===== src/rtl/audio_dac_fifo.sv =====
// audio_dac_fifo: playback sample buffer ahead of the codec transceiver.
// Accepts packed {left, right} samples over valid/ready, stores them in a
// circular RAM, and returns one sample per dacdat_req on a registered output.
// A request on an empty FIFO is an underrun: it pulses underrun, bumps a
// saturating counter and substitutes a sample so the serial stream never stalls.
//
// Build option:
//   AUDIO_DAC_FIFO_HOLD_EN defined   -> underrun repeats the last sample
//   AUDIO_DAC_FIFO_HOLD_EN undefined -> underrun outputs silence (all zeros)

module audio_dac_fifo #(
  parameter int WIDTH  = 32,
  parameter int DEPTH  = 16,
  parameter int LOW_WM = 4
) (
  input  logic                       clk,
  input  logic                       rst_n,
  input  logic                       clear,
  input  logic [WIDTH-1:0]           s_data,
  input  logic                       s_valid,
  output logic                       s_ready,
  input  logic                       dacdat_req,
  output logic [WIDTH-1:0]           dacdat_in,
  output logic [$clog2(DEPTH+1)-1:0] level,
  output logic                       low_wm,
  output logic                       underrun,
  output logic [15:0]                underrun_cnt
);

  localparam int AW = $clog2(DEPTH);
  localparam int LW = $clog2(DEPTH+1);
  localparam logic [LW-1:0] LEVEL_FULL = LW'(DEPTH);
  localparam logic [LW-1:0] LEVEL_LOW  = LW'(LOW_WM);

  logic [WIDTH-1:0] mem [DEPTH];
  logic [AW-1:0]    wr_ptr;
  logic [AW-1:0]    rd_ptr;

  logic level_zero;
  logic do_pop;
  logic do_urun;
  logic do_push;

  assign level_zero = (level == '0);
  assign s_ready    = (level != LEVEL_FULL);
  assign low_wm     = (level < LEVEL_LOW);

  // A clear swallows every push and request in its cycle.
  assign do_pop  = dacdat_req & ~level_zero & ~clear;
  assign do_urun = dacdat_req &  level_zero & ~clear;
  // At full, a same-cycle pop frees the slot being written, so the sample is
  // still taken; the read of that slot returns the old contents.
  assign do_push = s_valid & (s_ready | do_pop) & ~clear;

  // Sample storage; contents need no reset.
  always_ff @(posedge clk) begin
    if (do_push) begin
      mem[wr_ptr] <= s_data;
    end
  end

  // Write pointer advances per accepted sample and wraps at DEPTH-1.
  always_ff @(posedge clk or negedge rst_n) begin
    if (!rst_n) begin
      wr_ptr <= '0;
    end else if (clear) begin
      wr_ptr <= '0;
    end else if (do_push) begin
      wr_ptr <= wr_ptr + AW'(1);
    end
  end

  // Read pointer advances per served request and wraps at DEPTH-1.
  always_ff @(posedge clk or negedge rst_n) begin
    if (!rst_n) begin
      rd_ptr <= '0;
    end else if (clear) begin
      rd_ptr <= '0;
    end else if (do_pop) begin
      rd_ptr <= rd_ptr + AW'(1);
    end
  end

  // Occupancy: an underrun removes nothing, so push+underrun still counts up.
  always_ff @(posedge clk or negedge rst_n) begin
    if (!rst_n) begin
      level <= '0;
    end else if (clear) begin
      level <= '0;
    end else begin
      case ({do_push, do_pop})
        2'b10:   level <= level + LW'(1);
        2'b01:   level <= level - LW'(1);
        default: level <= level;
      endcase
    end
  end

  // Output sample register: next entry on a pop, substitute on an underrun.
  always_ff @(posedge clk or negedge rst_n) begin
    if (!rst_n) begin
      dacdat_in <= '0;
    end else if (clear) begin
      dacdat_in <= '0;
    end else if (do_pop) begin
      dacdat_in <= mem[rd_ptr];
    end else if (do_urun) begin
`ifdef AUDIO_DAC_FIFO_HOLD_EN
      dacdat_in <= dacdat_in;
`else
      dacdat_in <= '0;
`endif
    end
  end

  // One-cycle underrun flag following the failed request.
  always_ff @(posedge clk or negedge rst_n) begin
    if (!rst_n) begin
      underrun <= 1'b0;
    end else begin
      underrun <= do_urun;
    end
  end

  // Underrun counter, sticks at all-ones rather than wrapping.
  always_ff @(posedge clk or negedge rst_n) begin
    if (!rst_n) begin
      underrun_cnt <= '0;
    end else if (clear) begin
      underrun_cnt <= '0;
    end else if (do_urun && (underrun_cnt != 16'hFFFF)) begin
      underrun_cnt <= underrun_cnt + 16'd1;
    end
  end

endmodule

===== config.mk =====
export PLATFORM = ihp-sg13g2
export DESIGN_NAME = audio_dac_fifo
export DESIGN_NICKNAME = d
export VERILOG_FILES = /design/src/rtl/audio_dac_fifo.sv
export SDC_FILE = /design/constraint.sdc
export NUM_CORES = 1
export LEC_CHECK = 0
export ABC_CLOCK_PERIOD_IN_PS = 2700
export CELL_PAD_IN_SITES_DETAIL_PLACEMENT = 0
export CELL_PAD_IN_SITES_GLOBAL_PLACEMENT = 1
export CORE_MARGIN = 18
export CORE_UTILIZATION = 48
export CTS_BUF_LIST = sg13g2_buf_8
export DETAILED_ROUTE_END_ITERATION = 8
export DONT_BUFFER_PORTS = 1
export PLACE_DENSITY = 0.78
export SLEW_MARGIN = 20
export SYNTH_ARGS = -nofsm -noshare
export SYNTH_HDL_FRONTEND = slang
export SYNTH_SLANG_ARGS = --single-unit

===== constraint.sdc =====
create_clock -name clk -period 2.7 [get_ports clk]
set_input_delay 0.135 -clock clk [delete_from_list [all_inputs] [get_ports clk]]
set_output_delay 0.135 -clock clk [all_outputs]
set_load 0.01 [all_outputs]

# Word level (Yosys, flattened, before mapping)
# Memories as Yosys holds them, arrays and structs flattened.
# Index checks and enable logic that the tools add are counted.
# Widths: inputs -> output; s select.
# op_classes
add_sub_neg,5
div_mod_pow,0
order_cmp,1
n_mul,0
n_mux,13
shifts,0
n_eq_ne,4
reduce_logical,7
bitwise,9
# op_table
op,n
$mux 32,3
$mux 16,2
$add 16x1->16 const B,1
$mux 4,4
$ne 16x16->1 const B,1
$pmux 5 s2,1
$add 4x1->4 const B,2
$and 1x1->1,6
$reduce_bool 2->1,3
$reduce_bool 3->1,2
$add 5x1->5 const B,1
$logic_not 5->1,1
$lt 5x3->1 const B,1
$mux 5,1
$ne 5x5->1 const B,1
$sub 5x1->5 const B,1
$eq 2x1->1 const B,1
$eq 2x2->1 const B,1
$mux 1,2
$not 1->1,2
$logic_and 1x1->1,1
$or 1x1->1,1
# totals
romBits,0
latchBits,0
ram_bits,512
ff_bits,62
output_inout_bits,56
word_cells,46
n_memories,1
# memory_table
memory,depth,word_bits,read_ports,rd_clocked_by_memory_dff,write_ports,line,text
mem,16,32,1,0,1,35,logic [WIDTH-1:0] mem [DEPTH];

# Logic depth before layout (Yosys ltp)
# Gate-level depths: netlist of run 1.
# logic_depth
ltp_word,10
ltp_mapped,10
depth_no_buf,5

# Worst setup path after synthesis of run 1
# No wires, ideal clock.
# synth_path
path_kind,register -> register
start,register underrun_cnt[0]
end,register underrun_cnt[12]
n_path_buf,4
required_time_ps,2578
setup_ps,122
setup_slack_ps,1297
arrival_ps,1281
path_stages_with_launch,10
period_less_slack_ps,1403
path_cell_list,dfrbpq_1 > buf_8 > and4_1 > buf_8 > and4_1 > buf_8 > and4_1 > buf_8 > and2_1 > mux2_1
# synth_between
elab_chain_len,3
# synth_lines
item,line,text
from (decl),27,output logic [15:0] underrun_cnt
from (signal assigned),132,underrun_cnt <= underrun_cnt + 16'd1;
$add 16x1->16 / $ne 16x16->1 (equally long branches),"132, 131",
$mux 16 / $logic_and 1x1->1 (equally long branches),131,end else if (do_urun && (underrun_cnt != 16'hFFFF)) begin
$mux 16 / $reduce_bool 2->1 (equally long branches),n/a,
# Parallel ways exist; a longest one is shown, timed or not. The select of a mux whose other input is x is not followed.
# A chain may end at the register's enable or synchronous reset.

# Worst setup path in the final report of run 1
# layout_path
start,register level[3]
end,memory mem[15][2]
# layout_between
elab_chain_len,9
# layout_lines
item,line,text
from (decl),24,"output logic [$clog2(DEPTH+1)-1:0] level,"
from (signal assigned),92,2'b10: level <= level + LW'(1);
from (signal assigned),93,2'b01: level <= level - LW'(1);
from (signal assigned),94,default: level <= level;
$logic_not 5->1,44,assign level_zero = (level == '0);
$not 1->1,49,assign do_pop = dacdat_req & ~level_zero & ~clear;
$and 1x1->1 (2 in series),49,
$or 1x1->1 *,53,assign do_push = s_valid & (s_ready | do_pop) & ~clear;
$and 1x1->1 * (2 in series),53,
$mux 1 *,57,if (do_push) begin
$mux 1 (not written as such) *,58,mem[wr_ptr] <= s_data;
to (decl),35,
# Mark *: on every way between the ends. The rest lies on a longest branch, timed or not.

==> impl_metrics.yaml, run 1 <==
cells_and_area:
  final_layout_size_suffix_gt1_frac: 0.05024
  syn2layout_area_growth_pct: 11.61
  nets: 2517
  design_area_mm2: 0.05424
  final_common_cell: "dfrbpq_1"
  finalCoreUtilization: 0.5441
  diodes: 0
  finalNonFillerCells: 2488
  most-common-layout-cells: "574 x dfrbpq_1, 523 x mux2_1, 512 x tiehi"
  fillers: 5071
worst_setup_path:
  r2r-start: "level[3]"
  ff2ff_path_depth: 5
  cp_data_required_time_ns: 2.96
  path_cells: "nor4_2, nand2_1, nand4_1, buf_1, mux2_1"
  crit_start: "level[3]"
  reg2reg_slack_ns: 0.66
  critPathSlowestCell: "nand4_1"
  critPathMaxStageDelay_ns: 0.74
  crit_fanout: 8
  timing.rr.end: "mem[15][2]"
  startpoint_type: "flop"
  crit_type: "flop to flop"
  crit_path_end_kind: "flop"
  setup.worst_path.end: "mem[15][2]"
  arrival_ns: 2.29
floorplanning:
  start_util: 0.4875
  coreArea_mm2: 0.09969
  die_area_mm2: 0.1255
  io_pins: 93
  die_h_um: 354.2
  row_count: 83
  chipWidth_um: 354.2
  taps: 0
cts:
  numCtsBuffers: 89
  cts_tree: "built"
  cts_max_path_buffers: 3
  ctsHtreeMaxLevel: 4
  clockRootBuffer: "buf_8"
  clkSinkCount: 574
  post-cts-setup-buffer-count: 0
  clock_latency_ns: 0.38
  path_clk_slew_ns: 0.03
detailed_routing:
  drc: 0
  wl_per_cell_um: 36.25
  wl_metal4_um: 971
  drt-total-wl_mm: 90.20
  antenna_left: 0
  dr.first_iter.drc_count: 584
  viasPerCell: 6.177
  dr_wl_metal3_mm: 43.63
  vias: 15368
  dr.pass1.iters: 4
  wl_metal2_mm: 45.55
place:
  gp_congestion: 0.4903
  placed_area_mm2: 0.05074
  hpwl_mm: 61.82
  portBuffers: 0
  dp.cells: 2271
worst_hold_path:
  worstHoldPathType: "input pin to flop"
synthesis:
  netlist_area_mm2: 0.04860
  yosysUniqueCellTypes: 34
  ys_warn_count: 1
  yosysSeqAreaShare: 0.5786
  synth_cells: 1818
  yosys.area.top_type: "dfrbpq_1"
  ys_seq_elements: 574
  synth_area_per_cell_um2: 26.73
  yosys-top-cells-area: "dfrbpq_1 58%, mux2_1 20%, mux4_1 9.5%"
  yosysTopAreaCellShare: 0.5786
timing:
  fin_crit_sh: 0.7550
  rsz0062_at_grt: "false"
  skew_ns: 0.01059
  hold_violations: 0
  drv_fanout: 1
  fin_tns_setup_ns: 0
  max_freq_mhz: 490.6
  drv_slew: 0
  tightest_slew_ns: 0.8475
  fin_crit_ns: 2.038
  finalSetupViolCount: 0
  slew_headroom: 0.6620
job:
  maxCapViolCount: 0
outcome:
  violations: "fanout limit"
  status: "finished with violations"
power:
  finalPower_w: 0.01873
  ir_drop_mv: 6.855
  power_density_mw_per_mm2: 345.3
  power_leakage_nw: 3166
global_route:
  first_global_vias: 16401
  grt_usage: 0.09069
  grt_overflow_total: 0
  grt_pass1_wl_mm: 130.6
  antenna_found_initial: 1
  grt_max_degree: 55
-- per-stage QoR --
stage          hold WS [ns]  setup slack, ns
6_report            0.05569           0.6616
5_1_grt            0.006748           0.4309
4_1_cts           0.0009253           0.6144
3_5_place_dp         0.2063           0.6214
3_3_place_gp         0.2076           0.6831
2_1_floorplan        0.2320            1.297
-- per-layer routing --
metal / global-route usage / share of wire
Metal5: 0 / 0.00052
Metal4: 0.0006387 / 0.011
Metal3: 0.1588 / 0.48
Metal2: 0.2077 / 0.51
-- registers in the layout, indices dropped and copies added (netlist names) --
name / flops
level: 5
dacdat_in: 32
mem: 512
underrun: 1
rd_ptr: 4
underrun_cnt: 16
wr_ptr: 4
-- worst min path at each step --
stage | start | end | slack (ns) | cells after the start
finish | dacdat_req | underrun_cnt[2] | 0.06 | 4
global route | dacdat_req | underrun_cnt[2] | 0.007 | 4
CTS | dacdat_req | underrun_cnt[2] | 0.0009 | 4
detailed placement | clear | level[1] | 0.21 | 1
global placement | clear | level[2] | 0.21 | 1
floorplan | rst_n | dacdat_in[0] | 0.23 | 0
-- worst max-delay path, delay by kind of cell, from the launching register on --
kind	cells	cell delay [ns]
and+or+nand+nor	3	1.06
buffers and inverters	1	0.37
DFF	1	0.29
muxes	1	0.20
-- timing repair --
| action | in CTS | in global routing |
|---|---|---|
| hold buffers | 38 | 0 |
| endpoints found under the hold margin | 595 | 0 |
| gates resized for setup | 0 | 0 |
-- power breakdown --
part,switching [W],internal [W]
sequential,0.000244,0.0123
combinational,0.000669,0.000752
clock,0.00214,0.00264
total,0.00306,0.0157
-- cell usage after synthesis --
cell type and count:
a21o_1 10, a21oi_1 19, a221oi_1 3, a22oi_1 64, and2_1 12, and3_1 3, and4_1 7, buf_1 96
buf_2 40, buf_4 26, buf_8 58, dfrbpq_1 574, inv_1 33, inv_2 1, mux2_1 523, mux4_1 121
nand2_1 43, nand2b_1 21, nand3_1 14, nand3b_1 3, nand4_1 12, nor2_1 38, nor2b_1 11, nor2b_2 2
nor3_1 25, nor3_2 6, nor4_1 10, nor4_2 1, o21ai_1 28, or3_1 3, or4_1 2, tiehi 1
xnor2_1 4, xor2_1 4
-- logic make-up after synthesis --
logic type	count (synthesis)	synth area share
AO/OA/AOI/OAI	124	0.02657
XOR/XNOR	8	0.002390
buffers and inverters	254	0.06157
flip-flops	574	0.5786
multiplexers	644	0.2901
other	1	0.0001493
AND/OR/NAND/NOR	213	0.04055
-- cell type report --
cell class              count  area (um2)  area share
clock buffers              97        2288     0.04218
flip-flops and latches    574       28120      0.5184
tie cells                 512        3716     0.06851
multi-input cells         989       17480      0.3223
clock inverters             2       10.89   0.0002007
repair buffers            280        2440     0.04499
inverters                  34       186.9    0.003445
Note: power is estimated with default switching activity, not from simulation.
==> run 2, diff against run 1 <==
Settings changed: ABC_CLOCK_PERIOD_IN_PS 2700 to 1600, PLACE_DENSITY 0.78 to 0.81.
Clock period 2.7 ns to 1.6 ns, I/O delays scaled along.
==> impl_metrics.yaml, run 2 (synthesis results as in run 1) <==
outcome:
  status: "finished with violations"
  violations: "fanout limit"
floorplanning:
  io_pins: 93
  start_util: 0.4875
  chipWidth_um: 354.2
  row_count: 83
  die_h_um: 354.2
  die_area_mm2: 0.1255
  coreArea_mm2: 0.09969
  taps: 0
worst_setup_path:
  crit_path_end_kind: "flop"
  cp_data_required_time_ns: 1.83
  r2r-start: "level[1]"
  crit_type: "flop to flop"
  startpoint_type: "flop"
  timing.rr.end: "underrun_cnt[14]"
  crit_fanout: 7
  ff2ff_path_depth: 6
  arrival_ns: 1.74
  reg2reg_slack_ns: 0.09
timing:
  drv_slew: 0
  tightest_slew_ns: 0.5585
  fin_tns_setup_ns: 0
  drv_fanout: 2
  hold_violations: 0
  fin_crit_ns: 1.511
  finalSetupViolCount: 0
  skew_ns: 0.01953
  slew_headroom: 0.7773
  max_freq_mhz: 661.6
  fin_crit_sh: 0.9447
global_route:
  grt_max_degree: 63
  grt_overflow_total: 0
  antenna_found_initial: 3
  grt_pass1_wl_mm: 133.0
  grt_usage: 0.09191
  first_global_vias: 16759
cts:
  ctsHtreeMaxLevel: 4
  cts_tree: "built"
  clock_latency_ns: 0.39
  clockRootBuffer: "buf_8"
  cts_max_path_buffers: 3
  path_clk_slew_ns: 0.03
  clkSinkCount: 574
  numCtsBuffers: 89
worst_hold_path:
  worstHoldPathType: "input pin to flop"
  min_path_cells: 4
  hold_path_end: "wr_ptr[1]"
  worstHoldStart: "s_valid"
place:
  hpwl_mm: 63.59
  dp.cells: 2317
  placed_area_mm2: 0.05196
  gp_congestion: 0.4964
  portBuffers: 0
job:
  maxCapViolCount: 0
cells_and_area:
  final_common_cell: "dfrbpq_1"
  largest_reg_flops: 512
  final_layout_size_suffix_gt1_frac: 0.09252
  fillers: 4964
  syn2layout_area_growth_pct: 14.47
  largest-register: "mem"
  finalCoreUtilization: 0.5580
  nets: 2569
  finalNonFillerCells: 2541
  design_area_mm2: 0.05563
  most-common-layout-cells: "573 x dfrbpq_1, 523 x mux2_1, 512 x tiehi"
  reg_top3: "mem (512), dacdat_in (32), underrun_cnt (16)"
detailed_routing:
  drc: 0
  dr.pass1.iters: 4
  wl_per_cell_um: 35.82
  wl_metal4_mm: 1.017
  vias: 15610
  dr_wl_metal3_mm: 43.45
  wl_metal2_mm: 46.54
  top_layer_used: "Metal5"
  drt-total-wl_mm: 91.02
  dr.first_iter.drc_count: 771
  antenna_left: 0
  viasPerCell: 6.143
power:
  finalPower_w: 0.03169
  power_density_mw_per_mm2: 569.6
  ir_drop_mv: 10.54
  power_leakage_nw: 3115
## run 2: changes by cell type in the layout (fill, tap and decap cells not counted), sizes merged
cell / delta
buf: +52
antennanp: +1
## run 2: how the worst max path moves through the flow
| stage | start | endpoint | slack [ns] |
|---|---|---|---|
| 6_report | level[1] | underrun_cnt[14] | 0.09 |
| 5_1_grt | level[2] | mem[3][0] | -0.01 |
| 4_1_cts | level[2] | underrun_cnt[14] | 0.02 |
| 3_5_place_dp | level[4] | mem[13][23] | -0.34 |
| 3_3_place_gp | level[4] | mem[13][12] | -0.38 |
| 2_1_floorplan | underrun_cnt[0] | underrun_cnt[12] | 0.20 |
## run 2: per-stage QoR
| stage | hold slack (ns) | setup slack (ns) |
|---|---|---|
| 5_1_grt | 0.03514 | -0.01090 |
| 4_1_cts | -0.2065 | 0.01524 |
| 6_report | 0.06739 | 0.08851 |
| 2_1_floorplan | 0.1770 | 0.1968 |
| 3_5_place_dp | 0.1552 | -0.3384 |
| 3_3_place_gp | 0.1520 | -0.3764 |
## run 2: where the power goes
group	internal, W	switching [W]
Combinational	0.00136	0.00116
Sequential	0.0207	0.000410
Clock	0.00446	0.00359
Total	0.0265	0.00515
## run 2: final cells by class
cell class | instances | area (um2) | share of cell area
Antenna cell | 1 | 5.443 | 0.00009784
Clock buffer | 97 | 2288 | 0.04113
Clock inverter | 2 | 10.89 | 0.0001957
Inverter | 34 | 186.9 | 0.003359
Multi-Input combinational cell | 989 | 17510 | 0.3147
Sequential cell | 574 | 28120 | 0.5055
Tie cell | 512 | 3716 | 0.06679
Timing Repair Buffer | 332 | 3799 | 0.06829
## run 2: routing by layer
layer | vias up | global-route usage
Metal5 | - | 0
Metal2 | 7318 | 0.2149
Metal3 | 175 | 0.1578
Metal1 | 8113 | -
Metal4 | 4 | 0.0002017
## run 2: repair_timing
item	4_1_cts	5_1_grt
cloned	0	0
pin swaps	1	3
setup endpoints to repair	162	44
hold endpoints to repair	606	64
setup buffers	8	1
hold buffers	36	3
resized for setup	2	9
## run 2: critical path, cell delays in order (launching register included)
cell      delay (ns)
dfrbpq_1        0.18
buf_1           0.16
or4_1           0.30
nor3_2          0.16
and4_2          0.27
nand3_1         0.11
a221oi_1        0.18
==> run 3, diff against run 2 <==
Settings changed: SETUP_SLACK_MARGIN set to 0.4.
==> impl_metrics.yaml, run 3 (synthesis results as in run 1) <==
detailed_routing:
  wl_metal2_mm: 52.61
  dr_wl_metal3_mm: 46.33
  antenna_left: 0
  viasPerCell: 6.303
  wl_metal4_mm: 2.738
  dr.pass1.iters: 4
  drt-total-wl_mm: 101.7
  dr.first_iter.drc_count: 790
  vias: 16715
  wl_per_cell_um: 38.35
  drc: 0
worst_setup_path:
  r2r-start: "level[2]"
  critPathSlowestCell: "dfrbpq_2"
  arrival_ns: 1.74
  cp_data_required_time_ns: 1.87
  crit_start: "level[2]"
  cpMostUsedCell: "buf_8"
  cp_top_family: "buffers and inverters"
  crit_path_end_kind: "flop"
  crit_type: "flop to flop"
  path_cells: "nor4_2, buf_2, and2_2, nor3_2, buf_8, nand2_2, buf_8, buf_1, buf_8, mux2_1"
  critPathMaxStageDelay_ns: 0.20
  startpoint_type: "flop"
  crit_fanout: 4
  path_buf_inv: 5
cells_and_area:
  largest-register: "mem"
  ff_latch_area_mm2: 0.02815
  largest_reg_flops: 512
  syn2layout_area_growth_pct: 26.54
  final_common_cell: "dfrbpq_1"
  fillers: 4375
  most-common-layout-cells: "560 x dfrbpq_1, 523 x mux2_1, 512 x tiehi"
  multi_input_area_mm2: 0.01776
  diodes: 0
  reg_top3: "mem (512), dacdat_in (32), underrun_cnt (16)"
  finalNonFillerCells: 2652
  final_layout_size_suffix_gt1_frac: 0.1678
  nets: 2681
global_route:
  grtUsagemetal4: 0.001076
  grt_overflow_total: 0
  grt_pass1_wl_mm: 139.9
  use_metal2: 0.2267
  antenna_found_initial: 0
  use_metal3: 0.1665
  first_global_vias: 17422
  grt_usage: 0.09715
  grt_max_degree: 63
  grt_most_used_layer: "Metal2"
cts:
  clock_latency_ns: 0.38
  ctsHtreeMaxLevel: 4
  clockRootBuffer: "buf_8"
  clkSinkCount: 574
  cts_max_path_buffers: 3
  path_clk_slew_ns: 0.03
  cts_tree: "built"
  numCtsBuffers: 89
worst_hold_path:
  worstHoldPathType: "input pin to flop"
  worstHoldStart: "dacdat_req"
floorplanning:
  chipWidth_um: 354.2
  taps: 0
  io_pins: 93
  coreArea_mm2: 0.09969
  die_area_mm2: 0.1255
  die_h_um: 354.2
  start_util: 0.4875
  row_count: 83
power:
  power_leakage_nw: 2944
  ir_drop_mv: 7.381
  power_density_mw_per_mm2: 523.1
  finalPower_w: 0.03217
timing:
  drv_slew: 0
  rsz0062_at_grt: "true"
  hold_violations: 0
  max_freq_mhz: 679.9
  finalSetupViolCount: 0
  drv_fanout: 4
  slew_headroom: 0.8000
  fin_crit_sh: 0.9193
  fin_crit_ns: 1.471
  skew_ns: 0.01141
  tightest_slew_ns: 0.5015
outcome:
  violations: "fanout limit"
  status: "finished with violations"
place:
  hpwl_mm: 63.88
  gp_congestion: 0.4889
  portBuffers: 0
  dp.cells: 2306
job:
  maxCapViolCount: 0
## run 3: cell count changes in the layout (fill, tap and decap cells not counted), sizes merged
cell         previous run  this run
dlygate4sd3            38        36
antennanp               1         0
buf                   391       505
## run 3: path summary, 6_finish.rpt
kind                            endpoint  slack [ns]  depth (start not counted)
setup / recovery             mem[11][23]        0.13                         10
hold reg to reg                mem[2][1]        0.32                          1
max in group asynchronous  dacdat_in[14]        1.09                          2
setup reg to reg             mem[11][23]        0.13                         10
hold / removal                  level[4]        0.07                          6
min in group asynchronous   dacdat_in[9]        0.41                          2
## run 3: where the power goes
group	total (W)	switching [W]	internal [W]
Combinational	0.00286	0.00130	0.00156
Sequential	0.0212	0.000443	0.0207
Clock	0.00815	0.00369	0.00446
## run 3: layout make-up
cell class | count | share of cell area
repair buffers | 444 | 0.1526
multi-input cells | 989 | 0.2889
clock buffers | 97 | 0.03721
inverters | 34 | 0.003068
clock inverters | 2 | 0.0001770
tie cells | 512 | 0.06043
flip-flops and latches | 574 | 0.4577
## run 3: layer usage
layer   vias to the layer above  share of wire
Metal4                        4          0.027
Metal1                     8350              -
Metal3                      374           0.46
Metal5                        -        0.00036
Metal2                     7987           0.52
## run 3: what timing repair did
action,CTS,global route
endpoints found under the hold margin,603,94
resized for setup,324,166
setup buffers,91,50
setup endpoints to repair,551,538
pin swaps,57,68
hold buffers,33,4
## run 3: per-stage QoR
step | util | hold WS (ns) | area, um2 | setup slack [ns] | TNS (ns)
4_1_cts | 0.5883 | -0.2257 | 58650 | 0.2207 | 0
6_report | 0.6168 | 0.06995 | 61500 | 0.1292 | 0
5_1_grt | 0.6168 | 0.03350 | 61500 | 0.09745 | 0
3_5_place_dp | 0.5197 | 0.1516 | 51810 | -0.1522 | -3.998
3_3_place_gp | 0.5197 | 0.1500 | 51810 | -0.2313 | -7.798
2_1_floorplan | - | 0.1770 | 53180 | 0.2524 | 0
## run 3: tightest hold or removal path, cell delays in order
cell,delay (ns)
nor2b_2,0.02
buf_2,0.07
buf_1,0.07
nand4_1,0.05
nand2_1,0.04
a21oi_1,0.05
